## config.mk

```make
export PLATFORM = asap7
export DESIGN_NAME = uart_rx
export DESIGN_NICKNAME = d
export VERILOG_FILES = /design/src/rtl/uart_pkg.sv /design/src/rtl/uart_os_tick.sv /design/src/rtl/uart_rx.sv
export SDC_FILE = /design/constraint.sdc
export NUM_CORES = 1
export LEC_CHECK = 0
export ABC_AREA = 1
export BUFFER_PORTS_ARGS = -buffer_cell BUFx4_ASAP7_75t_R
export CAP_MARGIN = 30
export CORE_ASPECT_RATIO = 0.8
export CORE_MARGIN = 2
export CORE_UTILIZATION = 35
export CORNER = BC
export CTS_CLUSTER_DIAMETER = 5
export DETAILED_ROUTE_END_ITERATION = 8
export GPL_ROUTABILITY_DRIVEN = 0
export GPL_TIMING_DRIVEN = 0
export HOLD_SLACK_MARGIN = 2.0
export PLACE_DENSITY = 0.5
export SLEW_MARGIN = 10
export SYNTH_ARGS = -nofsm -noshare
export SYNTH_HDL_FRONTEND = slang
export SYNTH_SLANG_ARGS = --single-unit
```

## constraint.sdc

```tcl
# times in ps, capacitances in fF
create_clock -name clk_i -period 266 [get_ports clk_i]
set_clock_uncertainty 20 [all_clocks]
set_input_delay 13.3 -clock clk_i [delete_from_list [all_inputs] [get_ports clk_i]]
set_output_delay 13.3 -clock clk_i [all_outputs]
set_load 1 [all_outputs]
```

## src/rtl/uart_pkg.sv

```systemverilog
// Shared UART definitions: receiver states, oversampling ratio, baud divider helper.
// Pure declarations; no latency or backpressure.
package uart_pkg;

  typedef enum logic [2:0] {
    IDLE,
    START,
    DATA,
    STOP,
    BREAK
  } state_t;

  localparam int OVERSAMPLE = 16;

  // Clocks per oversample tick, truncated; shared with the transmit path.
  function automatic int calc_tick_div(input int clock_rate, input int baud_rate);
    return clock_rate / (baud_rate * OVERSAMPLE);
  endfunction

endpackage

```

## src/rtl/uart_os_tick.sv

```systemverilog
// 16x oversampling tick: one-cycle tick_o every TICK_DIV clocks, restartable via clr_i.
// Tick is combinational from the counter; no backpressure.
module uart_os_tick
  import uart_pkg::*;
#(
  parameter int CLOCK_RATE = 50000000,
  parameter int BAUD_RATE  = 9600
) (
  input  logic clk_i,
  input  logic rst_i,
  input  logic clr_i,
  output logic tick_o
);

  localparam int TICK_DIV = calc_tick_div(CLOCK_RATE, BAUD_RATE);
  localparam int CW       = (TICK_DIV > 1) ? $clog2(TICK_DIV) : 1;
  localparam logic [CW-1:0] TICK_LAST = CW'(TICK_DIV - 1);

  logic [CW-1:0] cnt_q;

  assign tick_o = (cnt_q == TICK_LAST);

  always_ff @(posedge clk_i) begin
    if (rst_i || clr_i) begin
      cnt_q <= '0;
    end else if (tick_o) begin
      cnt_q <= '0;
    end else begin
      cnt_q <= cnt_q + 1'b1;
    end
  end

endmodule

```

## src/rtl/uart_rx.sv

```systemverilog
// 8N1 UART receiver, 16x oversampled, 2-flop input synchronizer.
// rxdone_o/rxerr_o strobe 1 clk after the mid-stop tick; no backpressure, strobes are not held.
module uart_rx #(
  parameter int CLOCK_RATE = 50000000,
  parameter int BAUD_RATE  = 9600,
  parameter int OVERSAMPLE = 16
) (
  input  logic       clk_i,
  input  logic       rst_i,
  input  logic       rx_i,
  input  logic       rxen_i,
  output logic [7:0] rxdata_o,
  output logic       rxdone_o,
  output logic       rxerr_o,
  output logic       rxbusy_o
);
  import uart_pkg::*;

  localparam int SCW = $clog2(OVERSAMPLE);
  localparam logic [SCW-1:0] SC_MID  = SCW'(OVERSAMPLE / 2 - 1);
  localparam logic [SCW-1:0] SC_LAST = SCW'(OVERSAMPLE - 1);

  logic [1:0]     sync_q;
  logic           rx_s;
  state_t         state_q, state_d;
  logic [SCW-1:0] sc_q, sc_d;
  logic [2:0]     bc_q, bc_d;
  logic [7:0]     shreg_q, shreg_d;
  logic [7:0]     data_d;
  logic           done_d, err_d;
  logic           tick, clr;

  assign rx_s     = sync_q[1];
  assign rxbusy_o = (state_q != IDLE);

  uart_os_tick #(
    .CLOCK_RATE(CLOCK_RATE),
    .BAUD_RATE (BAUD_RATE)
  ) u_tick (
    .clk_i (clk_i),
    .rst_i (rst_i),
    .clr_i (clr),
    .tick_o(tick)
  );

  always_comb begin
    state_d = state_q;
    sc_d    = sc_q;
    bc_d    = bc_q;
    shreg_d = shreg_q;
    data_d  = rxdata_o;
    done_d  = 1'b0;
    err_d   = 1'b0;
    clr     = 1'b0;
    case (state_q)
      IDLE: begin
        // Restart the tick counter so mid-bit sampling lines up with the start edge.
        if (rxen_i && !rx_s) begin
          state_d = START;
          sc_d    = '0;
          clr     = 1'b1;
        end
      end
      START: begin
        if (!rxen_i) begin
          state_d = IDLE;
        end else if (tick) begin
          if (sc_q == SC_MID) begin
            sc_d    = '0;
            bc_d    = '0;
            state_d = rx_s ? IDLE : DATA;
          end else begin
            sc_d = sc_q + 1'b1;
          end
        end
      end
      DATA: begin
        if (!rxen_i) begin
          state_d = IDLE;
        end else if (tick) begin
          sc_d = sc_q + 1'b1;
          if (sc_q == SC_LAST) begin
            shreg_d[bc_q] = rx_s;
            if (bc_q == 3'd7) begin
              state_d = STOP;
            end else begin
              bc_d = bc_q + 3'd1;
            end
          end
        end
      end
      STOP: begin
        if (!rxen_i) begin
          state_d = IDLE;
        end else if (tick) begin
          sc_d = sc_q + 1'b1;
          if (sc_q == SC_LAST) begin
            if (rx_s) begin
              data_d  = shreg_q;
              done_d  = 1'b1;
              state_d = IDLE;
            end else begin
              err_d   = 1'b1;
              state_d = BREAK;
            end
          end
        end
      end
      BREAK: begin
        // Wait out a held-low line so it cannot look like a fresh start bit.
        if (rx_s) begin
          state_d = IDLE;
        end
      end
      default: state_d = IDLE;
    endcase
  end

  always_ff @(posedge clk_i) begin
    if (rst_i) begin
      sync_q   <= 2'b11;
      state_q  <= IDLE;
      sc_q     <= '0;
      bc_q     <= '0;
      shreg_q  <= '0;
      rxdata_o <= '0;
      rxdone_o <= 1'b0;
      rxerr_o  <= 1'b0;
    end else begin
      sync_q   <= {sync_q[0], rx_i};
      state_q  <= state_d;
      sc_q     <= sc_d;
      bc_q     <= bc_d;
      shreg_q  <= shreg_d;
      rxdata_o <= data_d;
      rxdone_o <= done_d;
      rxerr_o  <= err_d;
    end
  end

endmodule
```

Yosys cells after proc, flatten, opt, wreduce, memory -nomap -nowiden
Index checks and enable logic that the tools add are counted.
- register bits: 39
- input bits: 4
- output and inout bits: 11
- add/sub/neg operators: 3
- magnitude comparators: 2
- equality and inequality tests: 26
- multiplexer cells: 37
- bitwise logic cells: 4
- reductions and logical operators: 16
- operator list (operator ; count):
    $mux W3 ; 20
    $mux W4 ; 6
    $ne A3 B3 Y1 const B ; 7
    $ne A2 B2 Y1 const B ; 9
    $pmux W3 S5 ; 1
    $pmux W4 S3 ; 1
    $add A9 B1 Y9 const B ; 1
    $eq A9 B9 Y1 const B ; 1
    $reduce_and A9 Y1 ; 1
    $bwmux W8 ; 1
    $reduce_and A8 Y1 ; 1
    $eq A3 B2 Y1 const B ; 2
    $eq A3 B3 Y1 const B ; 2
    $pmux W3 S2 ; 1
    $reduce_and A6 Y1 ; 1
    $reduce_bool A3 Y1 ; 2
    $mux W1 ; 5
    $reduce_and A5 Y1 ; 1
    $reduce_or A5 Y1 ; 1
    $add A4 B1 Y4 const B ; 1
    $eq A4 B3 Y1 const B ; 1
    $eq A4 B4 Y1 const B ; 1
    $lt A3 B4 Y1 const B ; 1
    $ne A2 B1 Y1 const B ; 2
    other kinds (13) ; 18

Depth between registers and ports, before layout
Gate-level depths: netlist of run 1.
- word-level depth: 6
- mapped depth: 9
- depth with buffers taken out: 9

Modules after synthesis
Synthesis of run 1 repeated with hierarchy kept, for this count alone.
- cell total of the unflattened synthesis: 269
- area, all modules: 33.986 sq um
- by module, submodules not included (module ; instances ; cells each ; area each (sq um) ; sequential area each (sq um)):
    uart_rx ; 1 ; 217 ; 26.944 ; 8.748
    uart_os_tick ; 1 ; 52 ; 7.042 ; 2.624

Worst setup path after synthesis of run 1
OpenSTA, ideal clock, no wires.
- path kind: reg2reg
- start: register state_q[1]
- end: register shreg_q[5]
- library setup time: 15.3 ps
- arrival time: 169.9 ps
- setup slack: 60.8 ps
- stages on the path, launching flop included: 9
- path buffers: 0
- clock period less this slack: 205.2 ps
- cell sequence: DFFHQNx1 > INVx3 > NAND3x2 > NOR2x1 > NAND2x2 > NOR3x1 > NAND2x1 > OAI21x1 > NOR2x2
- word-level cells in the longest chain between the ends: 2
- ends and longest elaborated chain (what ; RTL line ; source):
    start, declared ; uart_rx.sv:25 ; state_t state_q, state_d;
    start signal, assigned ; uart_rx.sv:131 ; state_q <= state_d;
    $eq A3 B2 Y1 ; uart_rx.sv:55 ; case (state_q)
    $reduce_and A4 Y1 (no source line) ; -- ;
    end signal, assigned ; uart_rx.sv:134 ; shreg_q <= shreg_d;
    end, declared ; uart_rx.sv:28 ; logic [7:0] shreg_q, shreg_d;
No other way between the ends.
A chain may end at the register's enable or synchronous reset.

Final worst setup path of run 1
- start: register state_q[1]
- end: register shreg_q[2]
Same word-level chain as after synthesis.

==> metrics.md, run 1 <==
| Metric | Value |
|---|---|
| Status | finished clean |
| Seq. cell area | 11.37 um^2 |
| Synth cell count leaders | DFFHQNx1, INVx1, NAND2x1 |
| Setup slack after layout | 49.32 ps |
| RR Endpoint | shreg_q[2] |
| Crit path cell chain | INVx3, NAND3x2, NOR2x1, NAND2x2, NOR3x2, NAND2x1, OAI21x1, NOR2x2 |
| Sw Ratio | 28.74% |
| Dpl hpwl | 456.9 um |
| Synth Instances | ~270 |
| Critical Path Max Stage Delay | 52 ps |
| Synth Flop Type | DFFHQNx1 |
| Peak supply drop | roughly 4.7 mV |
| Drt wl/cell | 1.554 um |
| Switch Pwr | 0.1298 mW |
| Seq/Total Area, Yosys | 33.12% |
| Filler cells | 493 |
| Worst-Margin Slew | 68.84 ps |
| Number of vias per cell | approximately 5.8 |
| Core Region | 95.18 um^2 |
| Area leader, netlist | DFFHQNx1 |
| CP Depth | 8 |
| R2R depth | 8 |
| Area Overhead vs Synth | 13.89% |
| Num CTS Buffers | 5 |
| # rows | 32 |
| Final Net Count | 302 |
| Slew HR | between 70% and 80% |
| Synth warn | 1 |
| Total vias in the final route | 2099 |
| Crit Path Class | reg2reg |
| Min Tclk post-route | 216.7 ps |
| Critical Path AT | 231 ps |
| CP top delay family | simple AND/OR/NAND/NOR gates |
| Fraction of layout instances using a drive strength above 1 | 26.42% |
| Slowest cell on crit path | DFFHQNx1 |
| Crit. Startpoint | state_q[1] |
| Req. time, crit path | 280 ps |
| Count leader, synth | DFFHQNx1 |
| Leakage | ~24 nW |
| Largest net degree at the start of global routing | 14 |
| Mean area per synthesized cell | 0.1276 um^2 |
| Die Y | 12.86 um |
| R2r setup slk | 49 ps |
| Top post-synthesis cells by area | DFFHQNx1, AOI21x1, NAND2x1, OAI21x1, NOR2x1 |
| N_diodes | 0 |
| CTS Buffer Depth | 2 |
| Mapped Area | 34.34 um^2 |
| Congestion Overflow GR | 0 |
| DRC | 0 |
| Mapped Nets | 273 |
| PD cells | 11550 nW/um^2 |
| Die Area | 193.8 um^2 |
| Critical path endpoint category | flop |
| Num ports | 15 |
| Synth cell types | 27 |
| DP Worst Slack | approximately 48 ps |
| Starting Density | ~36% |
| Buf/Inv on CP | 1 |
| Final hold viol count | 0 |
| IO buf count | 13 |
| Clock network fraction of design power | a little over a third |
| Fraction of post-synthesis cell area in the top cell type by area | 33.12% |
| # Max-Cap Violations | 0 |
| CTS sink count | 39 |
| CTS tree | done |
| Unrepaired setup endpoints after global routing | no |
| Root buf cell | BUFx4 |
| Multi-input combinational cell area | 20.24 um^2 |
| Utilization after layout | 41.08% |
| Reg2Reg Launch Point | state_q[1] |
| Clk slew on worst S/H paths | 20 ps |
| GR Util All Layers | 3.777% |
| Startpoint class of the critical path | flop |
| Setup violators final | 0 |
| Async SR Flop Fraction | 0% |
| Pins over their slew limit | 0 |
| Seq pwr share | 50.1% |
| Fmax | 4.615 GHz |
| Combinational power share | 14.8% |
| Critical path endpoint | shreg_q[2] |
| Final Cycle Share | 81.46% |
| Vias in the first global route | between 2000 and 2500 |
| First-pass GRT wire length | roughly 970 um |
| Tightest Hold Check Type | in2reg |
| # resized after CTS | 0 |
| Max H-tree Level | 2 |
| Critical Path Fanout Max | 5 |
| Yosys reg bits | 39 |
| Worst skew pair latency | 43 ps |
| Post-route setup TNS | 0 ps |
| Die width | 15.07 um |
| ANT nets after route | 0 |
| Final Total Pwr | 0.4517 mW |
| Drt pass-1 iters | 3 |
| Iteration-0 DRC Markers | 48 |
| Pint | 0.3219 mW |
| Detailed Route WL | 564 um |
-- through the flow --
stage               hold WS (ps)  std cells  instance area, um^2
finish                     3.643        363                39.10
global route               3.324        363                39.10
CTS                        3.149        363                39.10
detailed placement         11.33        346                37.53
global placement           11.35        346                37.53
floorplan                 -2.149        269                34.34
-- state kept, by name, summed over array words and instances, names as in the netlist --
name          flops
rxerr_o           1
bc_q              3
sc_q              4
rxdone_o          1
sync_q            2
u_tick.cnt_q      9
rxdata_o          8
shreg_q           8
state_q           3
-- metal layers --
| layer | part of all wire, % | routed length, um | vias up | GRT usage, % |
|---|---|---|---|---|
| M5 | 1.6 | 9 | 0 | 0.9007 |
| M2 | 48 | 272 | 1127 | 9.123 |
| M7 | 0 | 0 | - | 0 |
| M4 | 5.1 | 29 | 13 | 1.472 |
| M3 | 45 | 252 | 46 | 6.886 |
| M6 | 0 | 0 | 0 | 0 |
| M1 | - | - | 913 | - |
-- worst min-delay path: stages --
cell	delay, ps
BUFx2	10
BUFx4	18
BUFx2	14
OAI21x1	7
NAND3x1	10
AOI21x1	7
-- what timing repair did --
item                                    CTS  global route
endpoints found under the setup margin    0             0
setup buffers                             0             0
hold endpoints to repair                 36             0
hold buffers                              9             0
-- how the worst min path moves through the flow --
stage,start,end,slack [ps],depth (start not counted)
global route,rx_i,sync_q[0],3,5
finish,rxen_i,state_q[1],4,6
detailed placement,sync_q[0],sync_q[1],11,1
floorplan,rx_i,sync_q[0],-2,1
CTS,rxen_i,state_q[0],3,6
global placement,sync_q[0],sync_q[1],11,1
-- cells in the final DEF (no fill, tap or decap), types with 2 or more instances in the layout --
master,count
DFFHQNx1,39
INVx1,36
NAND2x1,29
AOI21x1,26
NOR2x1,25
OAI21x1,19
BUFx4,18
AO21x1,14
BUFx2,13
AND3x1,11
NAND3x1,11
AND2x2,9
NOR2x2,8
NOR3x1,7
NAND2x2,5
INVx2,4
AND2x4,4
OA21x2,3
BUFx3,2
BUFx6f,2
NAND3x2,2
INVx3,2
XNOR2x2,2
AND5x1,2
-- power by group through the flow --
stage / clock [mW] / combinational, mW / sequential, mW
after floorplan: 0 / 0.0558 / 0.235
after CTS: 0.162 / 0.0679 / 0.226
after global placement: 0 / 0.0656 / 0.235
final: 0.158 / 0.0671 / 0.226
after detailed placement: 0 / 0.0651 / 0.235
after global routing: 0.170 / 0.0707 / 0.226
-- cell families after synthesis --
family          share of synthesized area (%)
simple gates                            38.26
compound gates                          19.75
buf+inv                                 7.941
flops                                   33.12
xor+xnor                               0.9342
-- layout make-up --
cell class	instances	share of cell area, %
Inverter	42	5.034
Sequential cell	39	29.08
Buffer	8	1.939
Timing Repair Buffer	22	5.071
Multi-Input combinational cell	180	51.75
Clock inverter	2	0.4474
Clock buffer	6	1.902
Tap cell	64	4.773
Note: power is estimated with default switching activity, not from simulation.
==> inputs of run 2 (changes only) <==
--- a/config.mk
+++ b/config.mk
@@ -17,7 +17,7 @@
 export GPL_ROUTABILITY_DRIVEN = 0
 export GPL_TIMING_DRIVEN = 0
 export HOLD_SLACK_MARGIN = 2.0
-export PLACE_DENSITY = 0.5
+export PLACE_DENSITY = 0.52
 export SLEW_MARGIN = 10
 export SYNTH_ARGS = -nofsm -noshare
 export SYNTH_HDL_FRONTEND = slang
==> constraint.sdc (replaced) <==
# times in ps, capacitances in fF
create_clock -name clk_i -period 180 [get_ports clk_i]
set_clock_uncertainty 20 [all_clocks]
set_input_delay 9 -clock clk_i [delete_from_list [all_inputs] [get_ports clk_i]]
set_output_delay 9 -clock clk_i [all_outputs]
set_load 1 [all_outputs]
==> run 2 against run 1 <==
Against the previous run:
- the run now ends with negative setup slack unresolved
- global-route usage up 0.50 points
- utilization grew 5.6 points
- sequential share of layout area is 3.3 points lower
- via count increased by 11%
- combinational power up 89%
- worst setup slack worse by 69 ps
- sequential power is 48% higher
- clock power increased by 140%
- sequential cell count stayed put
==> metrics.md, run 2 (same netlist as run 1, synthesis figures left out) <==
| Metric | Value |
|---|---|
| Status | finished, violations left (was finished clean) |
| Violated checks | negative setup slack |
| N_diodes | 0 (unchanged) |
| Die width | 15.07 um (unchanged) |
| Critical Path Fanout Max | 5 (unchanged) |
| Utilization after layout | 46.71% (was 41.08%) |
| First-pass GRT wire length | 1084 um (was 966 um) |
| Clock network fraction of design power | 44.8% (was 35.1%) |
| Number of vias per cell | 5.884 (was 5.782) |
| Worst-Margin Slew | 70.99 ps (was 68.84 ps) |
| Setup slack after layout | -19.21 ps (was 49.32 ps) |
| Area Overhead vs Synth | 29.47% (was 13.89%) |
| CTS tree | done (unchanged) |
| Crit path cell chain | NAND2x2, NOR2x2, NAND3x2, NOR3x2, NAND2x1, OAI21x1, NOR2x2 (was INVx3, NAND3x2, NOR2x1, NAND2x2, NOR3x2, NAND2x1, OAI21x1, NOR2x2) |
| Slowest cell on crit path | DFFHQNx1 (unchanged) |
| IO buf count | 13 (unchanged) |
| Multi-input combinational cell area | 21.77 um^2 (was 20.24 um^2) |
| CTS Buffer Depth | 2 (unchanged) |
| Num CTS Buffers | 5 (unchanged) |
| Tightest Hold Check Type | in2reg (unchanged) |
| Detailed Route WL | 662 um (was 564 um) |
| Die Y | 12.86 um (unchanged) |
| Fraction of layout instances using a drive strength above 1 | 39.94% (was 26.42%) |
| Pint | 0.6332 mW (was 0.3219 mW) |
| Commonest non-fill, non-tap cells in the layout | DFFHQNx1, INVx1, BUFx3 (was DFFHQNx1, INVx1, NAND2x1) |
| M4 wire len | 38 um (was 29 um) |
| Filler cells | 506 (was 493) |
| Fmax | 5.020 GHz (was 4.615 GHz) |
| Biggest regs | u_tick.cnt_q: 9 flops, rxdata_o: 8 flops, shreg_q: 8 flops (unchanged) |
| Congestion Overflow GR | 0 (unchanged) |
| Commonest non-fill, non-tap cell in the layout | DFFHQNx1 (unchanged) |
| DP Worst Slack | -36.55 ps (was 47.98 ps) |
| PD cells | 18790 nW/um^2 (was 11550 nW/um^2) |
| WL M2 | 337 um (was 272 um) |
| DP Cell Count | 346 (unchanged) |
| Leakage | 30.76 nW (was 24.13 nW) |
| Max H-tree Level | 2 (unchanged) |
| CTS sink count | 39 (unchanged) |
| Seq pwr share | 40.0% (was 50.1%) |
| Dpl hpwl | 457.3 um (was 456.9 um) |
| Root buf cell | BUFx4 (unchanged) |
| Top cell by count, worst path | NOR2x2 |
| Final Net Count | 336 (was 302) |
| # rows | 32 (unchanged) |
| GR Util All Layers | 4.282% (was 3.777%) |
| Combinational power share | 15.2% (was 14.8%) |
| Unrepaired setup endpoints after global routing | yes (was no) |
| ANT nets after route | 0 (unchanged) |
| Startpoint class of the critical path | flop (unchanged) |
| Starting Density | 36.08% (unchanged) |
| Die Area | 193.8 um^2 (unchanged) |
| Peak supply drop | 8.099 mV (was 4.663 mV) |
| Max FFs per register | 9 (unchanged) |
| Total vias in the final route | 2336 (was 2099) |
| Crit Path Class | reg2reg (unchanged) |
| Min Tclk post-route | 199.2 ps (was 216.7 ps) |
| DRC | 0 (unchanged) |
| Setup violators final | 36 (was 0) |
| Core Region | 95.18 um^2 (unchanged) |
| Non-Filler Instances | 397 (was 363) |
| Seq. cell area | 11.45 um^2 (was 11.37 um^2) |
| Largest net degree at the start of global routing | 14 (unchanged) |
| Pins over their slew limit | 0 (unchanged) |
| Critical Path AT | 214 ps (was 231 ps) |
| CP top delay family | simple AND/OR/NAND/NOR gates (unchanged) |
| Iteration-0 DRC Markers | 35 (was 48) |
| Buf/Inv on CP | 0 (was 1) |
| Slew HR | 77.82% (was 78.49%) |
| M3 routed WL | 273 um (was 252 um) |
| Vias in the first global route | 2192 (was 2060) |
| Drt wl/cell | 1.668 um (was 1.554 um) |
| Req. time, crit path | 195 ps (was 280 ps) |
| Critical path endpoint category | flop (unchanged) |
| Num ports | 15 (unchanged) |
| Final hold viol count | 0 (unchanged) |
| Critical Path Max Stage Delay | 46 ps (was 52 ps) |
| Sw Ratio | 24.21% (was 28.74%) |
| Drt pass-1 iters | 2 (was 3) |
| # Max-Cap Violations | 0 (unchanged) |
| Clk slew on worst S/H paths | 19 ps (was 20 ps) |
| Biggest register | u_tick.cnt_q (unchanged) |
| Worst skew pair latency | 43 ps (about the same) |
| Switch Pwr | 0.2022 mW (was 0.1298 mW) |
| Final Cycle Share | 110.7% (was 81.46%) |
run 2: changes by cell type in the layout (fill, tap and decap cells not counted), sizes merged:
| cell | delta |
|---|---|
| BUF | +34 |
| NAND2 | +1 |
| INV | -2 |
| NOR3 | +1 |
run 2: cell type report:
cell class	instances	share of cell area, %
multi-input cells	182	48.97
flip-flops and latches	39	25.75
repair buffers	55	11.45
inverters	42	4.624
well taps	64	4.198
clock buffers	8	3.641
plain buffers	7	1.378
run 2: worst paths after layout:
kind                                 startpoint    endpoint  slack (ps)  depth (start not counted)
worst max register to register  u_tick.cnt_q[4]  shreg_q[0]         -19                          7
worst min register to register        sync_q[0]   sync_q[1]          13                          1
worst min-delay path                      rst_i  shreg_q[3]           4                          5
worst max-delay path            u_tick.cnt_q[4]  shreg_q[0]         -19                          7
run 2: worst reg2reg max path, stage delays in order, from the launching register on:
cell and delay [ps]:
DFFHQNx1 46, NAND2x2 15, NOR2x2 13, NAND3x2 31, NOR3x2 27, NAND2x1 19
OAI21x1 13, NOR2x2 9
run 2: power by group through the flow:
stage	sequential [mW]	clock, mW	combinational [mW]
3_5_place_dp	0.347	0	0.0979
2_1_floorplan	0.347	0	0.0836
6_report	0.334	0.374	0.127
4_1_cts	0.334	0.380	0.117
3_3_place_gp	0.347	0	0.0984
5_1_grt	0.334	0.389	0.133
run 2: layer usage:
layer / part of all wire, % / global-route usage (%)
M2: 51 / 11.82
M3: 41 / 6.871
M4: 5.7 / 1.310
M5: 1.8 / 0.9217
M6: 0 / 0
M7: 0 / 0
run 2: through the flow:
stage / setup TNS [ps] / hold WS (ps) / power, mW / area, um^2
finish: -428.0 / 3.581 / 0.8355 / 44.45
CTS: -545.7 / 2.257 / 0.8313 / 42.97
global route: -675.4 / 3.586 / 0.8561 / 44.45
floorplan: -573.9 / -6.449 / 0.4305 / 34.55
detailed placement: -1015 / 10.93 / 0.4451 / 37.75
global placement: -1006 / 10.97 / 0.4456 / 37.75
run 2: timing repair:
item	4_1_cts	5_1_grt
pin swaps	26	19
setup buffers	24	9
setup endpoints to repair	36	38
gates resized for setup	14	12
hold endpoints to repair	30	0
cloned	2	0
hold buffers	9	0
